==> src/rtl/uart_mm_pkg.sv <==
// Shared definitions for the UART-fed sequential matrix multiplier:
// FSM encoding, error causes and width helpers.
package uart_mm_pkg;

  typedef enum logic [2:0] {
    S_IDLE    = 3'd0,
    S_LOAD_A  = 3'd1,
    S_LOAD_B  = 3'd2,
    S_COMPUTE = 3'd3,
    S_SEND    = 3'd4
  } state_t;

  localparam logic [1:0] ERR_NONE    = 2'd0;
  localparam logic [1:0] ERR_TIMEOUT = 2'd1;
  localparam logic [1:0] ERR_RX      = 2'd2;

  // ceil(log2(value)); 0 for value <= 1
  function automatic int clog2(input int value);
    int r;
    int x;
    r = 0;
    x = value - 1;
    while (x > 0) begin
      r = r + 1;
      x = x >> 1;
    end
    return r;
  endfunction

  // Accumulator width: full product plus headroom for N partial sums
  function automatic int res_width(input int n, input int elem_w);
    return 2 * elem_w + clog2(n);
  endfunction

  function automatic int res_bytes(input int n, input int elem_w);
    return (res_width(n, elem_w) + 7) / 8;
  endfunction

  // Index width for a counter over 'count' values, never narrower than 1 bit
  function automatic int idx_width(input int count);
    return (count > 1) ? clog2(count) : 1;
  endfunction

endpackage

==> src/rtl/mm_mac_engine.sv <==
// Single-MAC sequential engine: for each C[i][j] in row-major order it
// spends N cycles accumulating A[i][k]*B[k][j] and one cycle writing the result.
module mm_mac_engine
  import uart_mm_pkg::*;
#(
  parameter int N      = 3,
  parameter int ELEM_W = 8,
  localparam int RES_W = res_width(N, ELEM_W),
  localparam int AW    = idx_width(N * N)
) (
  input  logic              clk,
  input  logic              reset,
  input  logic              start,
  input  logic [ELEM_W-1:0] a_data,
  input  logic [ELEM_W-1:0] b_data,
  output logic [AW-1:0]     a_addr,
  output logic [AW-1:0]     b_addr,
  output logic              c_we,
  output logic [AW-1:0]     c_addr,
  output logic [RES_W-1:0]  c_data,
  output logic              done
);

  localparam int CW = idx_width(N + 1);

  logic                  run;
  logic [CW-1:0]         i_q;
  logic [CW-1:0]         j_q;
  logic [CW-1:0]         k_q;
  logic [RES_W-1:0]      acc;
  logic [2*ELEM_W-1:0]   prod;
  logic                  write_phase;
  logic                  last_elem;

  always_comb begin
    prod        = {{ELEM_W{1'b0}}, a_data} * {{ELEM_W{1'b0}}, b_data};
    write_phase = run && (k_q == CW'(N));
    last_elem   = (i_q == CW'(N - 1)) && (j_q == CW'(N - 1));
    // k reaches N only in the write cycle; park the read addresses in range then
    a_addr      = '0;
    b_addr      = '0;
    if (!write_phase) begin
      a_addr = AW'(int'(i_q) * N + int'(k_q));
      b_addr = AW'(int'(k_q) * N + int'(j_q));
    end
    c_addr      = AW'(int'(i_q) * N + int'(j_q));
    c_we        = write_phase;
    c_data      = acc;
    done        = write_phase && last_elem;
  end

  always_ff @(posedge clk) begin
    if (reset) begin
      run <= 1'b0;
      i_q <= '0;
      j_q <= '0;
      k_q <= '0;
      acc <= '0;
    end else if (start) begin
      run <= 1'b1;
      i_q <= '0;
      j_q <= '0;
      k_q <= '0;
      acc <= '0;
    end else if (run) begin
      if (!write_phase) begin
        acc <= acc + RES_W'(prod);
        k_q <= k_q + 1'b1;
      end else begin
        acc <= '0;
        k_q <= '0;
        if (j_q == CW'(N - 1)) begin
          j_q <= '0;
          if (i_q == CW'(N - 1)) begin
            i_q <= '0;
            run <= 1'b0;
          end else begin
            i_q <= i_q + 1'b1;
          end
        end else begin
          j_q <= j_q + 1'b1;
        end
      end
    end
  end

endmodule

==> src/rtl/uart_matmul_seq.sv <==
// UART matrix-multiply controller: loads A and B as a byte stream, computes
// C = A x B on a single-MAC engine and streams C out over a byte handshake.
module uart_matmul_seq
  import uart_mm_pkg::*;
#(
  parameter int N              = 3,
  parameter int ELEM_W         = 8,
  parameter int TIMEOUT_CYCLES = 1000000
) (
  input  logic       clk,
  input  logic       reset,
  input  logic [7:0] rx_data,
  input  logic       rx_valid,
  input  logic       rx_err,
  output logic [7:0] tx_data,
  output logic       tx_valid,
  input  logic       tx_ready,
  output logic [2:0] state,
  output logic       busy,
  output logic       done,
  output logic       err,
  output logic [1:0] err_code
);

  localparam int EB     = ELEM_W / 8;
  localparam int NN     = N * N;
  localparam int RES_W  = res_width(N, ELEM_W);
  localparam int RB     = res_bytes(N, ELEM_W);
  localparam int AW     = idx_width(NN);
  localparam int EBW    = idx_width(EB);
  localparam int RBW    = idx_width(RB);
  localparam int TW     = idx_width(TIMEOUT_CYCLES + 1);
  localparam int TO_END = (TIMEOUT_CYCLES > 0) ? TIMEOUT_CYCLES - 1 : 0;

  logic [ELEM_W-1:0] a_mem [NN];
  logic [ELEM_W-1:0] b_mem [NN];
  logic [RB-1:0][7:0] c_mem [NN];

  state_t          state_q;
  logic [AW-1:0]   elem_q;
  logic [EBW-1:0]  byte_q;
  logic [TW-1:0]   idle_q;
  logic [AW-1:0]   tx_elem_q;
  logic [RBW-1:0]  tx_byte_q;
  logic [7:0]      tx_data_q;
  logic            tx_valid_q;
  logic            done_q;
  logic            err_q;
  logic [1:0]      err_code_q;

  logic [AW-1:0]   elem_nxt;
  logic [EBW-1:0]  byte_nxt;
  logic            loading;
  logic            load_last;
  logic            wr_a;
  logic            wr_b;
  logic            eng_start;
  logic            timeout_hit;
  logic            tx_fire;
  logic            tx_last;

  logic [AW-1:0]    a_addr;
  logic [AW-1:0]    b_addr;
  logic             c_we;
  logic [AW-1:0]    c_addr;
  logic [RES_W-1:0] c_data;
  logic             eng_done;

  always_comb begin
    loading   = (state_q == S_LOAD_A) || (state_q == S_LOAD_B);
    load_last = (elem_q == AW'(NN - 1)) && (byte_q == EBW'(EB - 1));
    if (byte_q == EBW'(EB - 1)) begin
      byte_nxt = '0;
      elem_nxt = elem_q + 1'b1;
    end else begin
      byte_nxt = byte_q + 1'b1;
      elem_nxt = elem_q;
    end
    // In IDLE the load counters sit at zero, so the first byte lands in A[0][0]
    wr_a        = !reset && rx_valid &&
                  ((state_q == S_IDLE) || ((state_q == S_LOAD_A) && !rx_err));
    wr_b        = !reset && rx_valid && (state_q == S_LOAD_B) && !rx_err;
    eng_start   = wr_b && load_last;
    timeout_hit = (TIMEOUT_CYCLES != 0) && loading && !rx_valid &&
                  (idle_q == TW'(TO_END));
    tx_fire     = tx_valid_q && tx_ready;
    tx_last     = (tx_byte_q == RBW'(RB - 1)) && (tx_elem_q == AW'(NN - 1));
  end

  mm_mac_engine #(
    .N      (N),
    .ELEM_W (ELEM_W)
  ) u_engine (
    .clk    (clk),
    .reset  (reset),
    .start  (eng_start),
    .a_data (a_mem[a_addr]),
    .b_data (b_mem[b_addr]),
    .a_addr (a_addr),
    .b_addr (b_addr),
    .c_we   (c_we),
    .c_addr (c_addr),
    .c_data (c_data),
    .done   (eng_done)
  );

  // Matrix storage survives reset; only the control path is cleared.
  always_ff @(posedge clk) begin
    for (int b = 0; b < EB; b++) begin
      if (wr_a && (int'(byte_q) == b)) a_mem[elem_q][8*b +: 8] <= rx_data;
      if (wr_b && (int'(byte_q) == b)) b_mem[elem_q][8*b +: 8] <= rx_data;
    end
    if (c_we && !reset) c_mem[c_addr] <= (RB * 8)'(c_data);
  end

  // Output handshake: a byte transfers on a cycle with tx_valid & tx_ready;
  // while tx_valid is high and tx_ready low, tx_data holds its value.
  always_ff @(posedge clk) begin
    if (reset) begin
      state_q    <= S_IDLE;
      elem_q     <= '0;
      byte_q     <= '0;
      idle_q     <= '0;
      tx_elem_q  <= '0;
      tx_byte_q  <= '0;
      tx_data_q  <= '0;
      tx_valid_q <= 1'b0;
      done_q     <= 1'b0;
      err_q      <= 1'b0;
      err_code_q <= ERR_NONE;
    end else begin
      done_q <= 1'b0;
      case (state_q)
        S_IDLE: begin
          if (rx_valid) begin
            err_q      <= 1'b0;
            err_code_q <= ERR_NONE;
            elem_q     <= elem_nxt;
            byte_q     <= byte_nxt;
            idle_q     <= '0;
            state_q    <= S_LOAD_A;
          end
        end
        S_LOAD_A, S_LOAD_B: begin
          if (rx_err || timeout_hit) begin
            err_q      <= 1'b1;
            err_code_q <= rx_err ? ERR_RX : ERR_TIMEOUT;
            elem_q     <= '0;
            byte_q     <= '0;
            idle_q     <= '0;
            state_q    <= S_IDLE;
          end else if (rx_valid) begin
            idle_q <= '0;
            if (load_last) begin
              elem_q  <= '0;
              byte_q  <= '0;
              state_q <= (state_q == S_LOAD_A) ? S_LOAD_B : S_COMPUTE;
            end else begin
              elem_q <= elem_nxt;
              byte_q <= byte_nxt;
            end
          end else begin
            idle_q <= idle_q + 1'b1;
          end
        end
        S_COMPUTE: begin
          // C[0][0] was written long before the final element, so it is ready now
          if (eng_done) begin
            tx_elem_q  <= '0;
            tx_byte_q  <= '0;
            tx_data_q  <= c_mem[0][0];
            tx_valid_q <= 1'b1;
            state_q    <= S_SEND;
          end
        end
        S_SEND: begin
          if (tx_fire) begin
            if (tx_last) begin
              tx_valid_q <= 1'b0;
              tx_data_q  <= '0;
              tx_elem_q  <= '0;
              tx_byte_q  <= '0;
              done_q     <= 1'b1;
              state_q    <= S_IDLE;
            end else if (tx_byte_q == RBW'(RB - 1)) begin
              tx_elem_q <= tx_elem_q + 1'b1;
              tx_byte_q <= '0;
              tx_data_q <= c_mem[tx_elem_q + 1'b1][0];
            end else begin
              tx_byte_q <= tx_byte_q + 1'b1;
              tx_data_q <= c_mem[tx_elem_q][tx_byte_q + 1'b1];
            end
          end
        end
        default: state_q <= S_IDLE;
      endcase
    end
  end

  assign state    = state_q;
  assign busy     = (state_q != S_IDLE);
  assign tx_data  = tx_data_q;
  assign tx_valid = tx_valid_q;
  assign done     = done_q;
  assign err      = err_q;
  assign err_code = err_code_q;

endmodule

==> config.mk <==
export PLATFORM = asap7
export DESIGN_NAME = uart_matmul_seq
export DESIGN_NICKNAME = d
export VERILOG_FILES = /design/src/rtl/uart_mm_pkg.sv /design/src/rtl/mm_mac_engine.sv /design/src/rtl/uart_matmul_seq.sv
export SDC_FILE = /design/constraint.sdc
export NUM_CORES = 1
export LEC_CHECK = 0
export ABC_AREA = 1
export BUFFER_PORTS_ARGS = -buffer_cell BUFx2_ASAP7_75t_R
export CORE_AREA = 1 1 25 25.2
export CORNER = TC
export DETAILED_ROUTE_END_ITERATION = 10
export DIE_AREA = 0 0 26 26.2
export PLACE_DENSITY = 0.8
export SYNTH_ARGS = -nofsm -noshare
export SYNTH_HDL_FRONTEND = slang
export SYNTH_SLANG_ARGS = --single-unit
==> constraint.sdc <==
# times in ps, capacitances in fF
create_clock -name clk -period 2050 [get_ports clk]
set_clock_uncertainty 20 [all_clocks]
set_input_delay 102.5 -clock clk [delete_from_list [all_inputs] [get_ports clk]]
set_output_delay 102.5 -clock clk [all_outputs]
set_load 1 [all_outputs]
==> metrics.txt <==
core region area=575 um2; area leader, netlist=DFFHQNx1; Clock Path Buffers=3; drt wl/cell=2.45 um; Clock Latency Late Sink=99 ps; grt ovf=0; ant diodes=0; slowest cell on the critical path=DFFHQNx1; number of global-route vias before repair=19698; ratio of total power to cell area=3530 nW/um2; Final Hold Viols=0; post-synthesis register bit count=381; vias per cell=8.12; Top Layer Used=M6; synth warn=1; Net Sw Power=0.000459 W; # H-tree levels=1; top-area cell type share of the netlist area=35.6%; Comb power frac=57.8%; area share of fa/ha/maj cells after synthesis=3.39%; Max VDD drop=3.55 mV; postcts setup bufs=0; root buffer cell=BUFx8; All-Layer GR Usage=11.5%; row cnt=89; M3 wire length=3.22 mm; leading post-synthesis cells by cell area=DFFHQNx1, AO21x1, NOR2x1; Crit path largest cell delay=147 ps; Setup violations, final=0; Max Slew Vio Count=0; layout cell share with drive strength beyond 1=16.2%; Min-Delay Path Class=input port to register; Arrival @ worst endpoint=1289 ps; post-route ant nets=0; period utilisation layout=60.3%; die width=26 um; post-route DRC violation count=0; Pleak=277 nW; Internal Dissipation=0.000669 W; Slew @ Worst Pin=254 ps; Power, Total=0.00113 W; most numerous cell in the Yosys netlist=AO21x1; CP Class=register to register; max-cap check violation count=0; Clock power frac=15.8%; crit path time final=1235 ps; unique cell type count in the Yosys netlist=42; post-synthesis sequential area ratio=35.6%; global-route wire length before repair=10.2 mm; initial detailed-routing violation count=695; GPL Wtd Cong=0.585; XOR/XNOR Fraction of Synth Area=2.27%; Routed WL=6.54 mm; Top FF cell, synth=DFFHQNx1; synth cell count leaders=AO21x1, DFFHQNx1, NOR2x1; M4 wire len=829 um; Mapped Nets=2625; Worst Path Max Fanout=46; # IOs=30; clk slew on worst S/H paths=18 ps; RSZ-0062 raised after global routing=false; Die ar.=681 um2; hold_buf cts=0; Die Y=26.2 um; Net Sw Frac=40.7%; status=finished, final reports clean; drt pass-1 iters=4; main combinational cell family by area after synthesis=compound AO/OA/AOI/OAI gates; asr flop ratio synth=0%; Port Buf Inserts=29; Slew headroom=20.6%; Nets=2541; sequential share of power=26.4%; syn_area_per_cell=0.122 um2; CTS sink count=381; crit path launch type=register; Starting Density=54.4%; critical path's most frequent cell=AO21x1; Layout area overhead=2.21%; CP endpoint kind=register; Max Fclk=810 MHz; area fraction in compound gates after synthesis=28.1%; M2 Wirelength=2.37 mm; final setup TNS=0 ps; Simple-Gate Fraction of Synth Area=23.1%; CTS tree=built; synthesized area=312 um2; synthesized instance count=2562; CP Data Required Time=2104 ps; largest net degree at the start of global routing=73; Num CTS Buffers=22; post_cts resized=0; via count=21695; post-detail-place hpwl=4.50 mm
worst paths after layout:
path	from	endpoint	slack [ps]	depth (start not counted)
min reg2reg	idle_q[14]	idle_q[14]	41	1
min	tx_ready	done	9	2
max	u_engine.run	u_engine.c_data[16]	815	31
max reg2reg	u_engine.run	u_engine.c_data[16]	815	31
power groups by stage:
stage | Combinational, W | Sequential [W] | Clock [W]
2_1_floorplan | 0.000602 | 0.000300 | 0
3_3_place_gp | 0.000641 | 0.000305 | 0
3_5_place_dp | 0.000650 | 0.000305 | 0
4_1_cts | 0.000652 | 0.000298 | 0.000178
5_1_grt | 0.000683 | 0.000299 | 0.000184
6_report | 0.000652 | 0.000298 | 0.000178
per-layer routing:
metal | track usage, % | vias up
M7 | 0 | -
M1 | - | 8233
M3 | 24.0 | 1462
M5 | 1.45 | 2
M2 | 27.5 | 11894
M6 | 0 | 0
M4 | 2.60 | 104
placed cells by master (no fill, tap or decap), drive strengths merged, types with 33 or more instances in the layout:
master	Yosys	layout
FA	50	50
INV	268	271
NAND2	209	209
DFFHQN	381	381
XOR2	33	33
OAI21	56	56
OR3	38	38
AND3	69	69
OA21	115	115
AO21	479	479
AND2	84	84
OA211	49	49
BUF	151	78
NOR2	360	360
AOI21	72	72
stage by stage:
step | utilization (%) | worst slack (ps) | cells | area [um2] | hold slack, ps
after floorplan | - | 1039 | 2562 | 312 | 37.1
after global placement | 53.8 | 877 | 2632 | 309 | 38.9
after detailed placement | 53.8 | 852 | 2632 | 309 | 38.9
after CTS | 55.6 | 841 | 2671 | 319 | 6.26
after global routing | 55.6 | 772 | 2671 | 319 | 5.00
final | 55.6 | 815 | 2671 | 319 | 8.91
layout make-up:
cell class                 count  area (um2)
multi-input combinational   1762         178
clock inverter                 4       0.816
timing repair buffer          43        3.34
clock buffer                  35        9.27
fill                        2753         255
tap                          178        5.19
inverter                     268        11.8
sequential                   381         111
critical path, delay by kind of cell, from the launching register on:
| family | cells | cell delay [ps] |
|---|---|---|
| AND/OR/NAND/NOR | 9 | 376 |
| AO/OA/AOI/OAI | 13 | 312 |
| adder cells (fa/ha/maj) | 4 | 193 |
| flip-flops | 1 | 147 |
| buffers and inverters | 4 | 89 |
| XOR/XNOR | 1 | 34 |
registers in the layout, summed over array words and instances, names as in the netlist, 3 cells and up, named ones only:
register and flops:
c_mem 162, a_mem 72, b_mem 72, idle_q 20, u_engine.c_data 18, tx_data 8, elem_q 4, tx_elem_q 4
state 3
cell families (layout without fill, tap and decap cells):
kind of cell    Yosys count  in the layout
compound gates          865            865
simple gates            800            800
buf+inv                 419            350
flops                   381            381
fa+ha+maj                53             53
xor+xnor                 44             44
(Power assumes the default switching activity.)
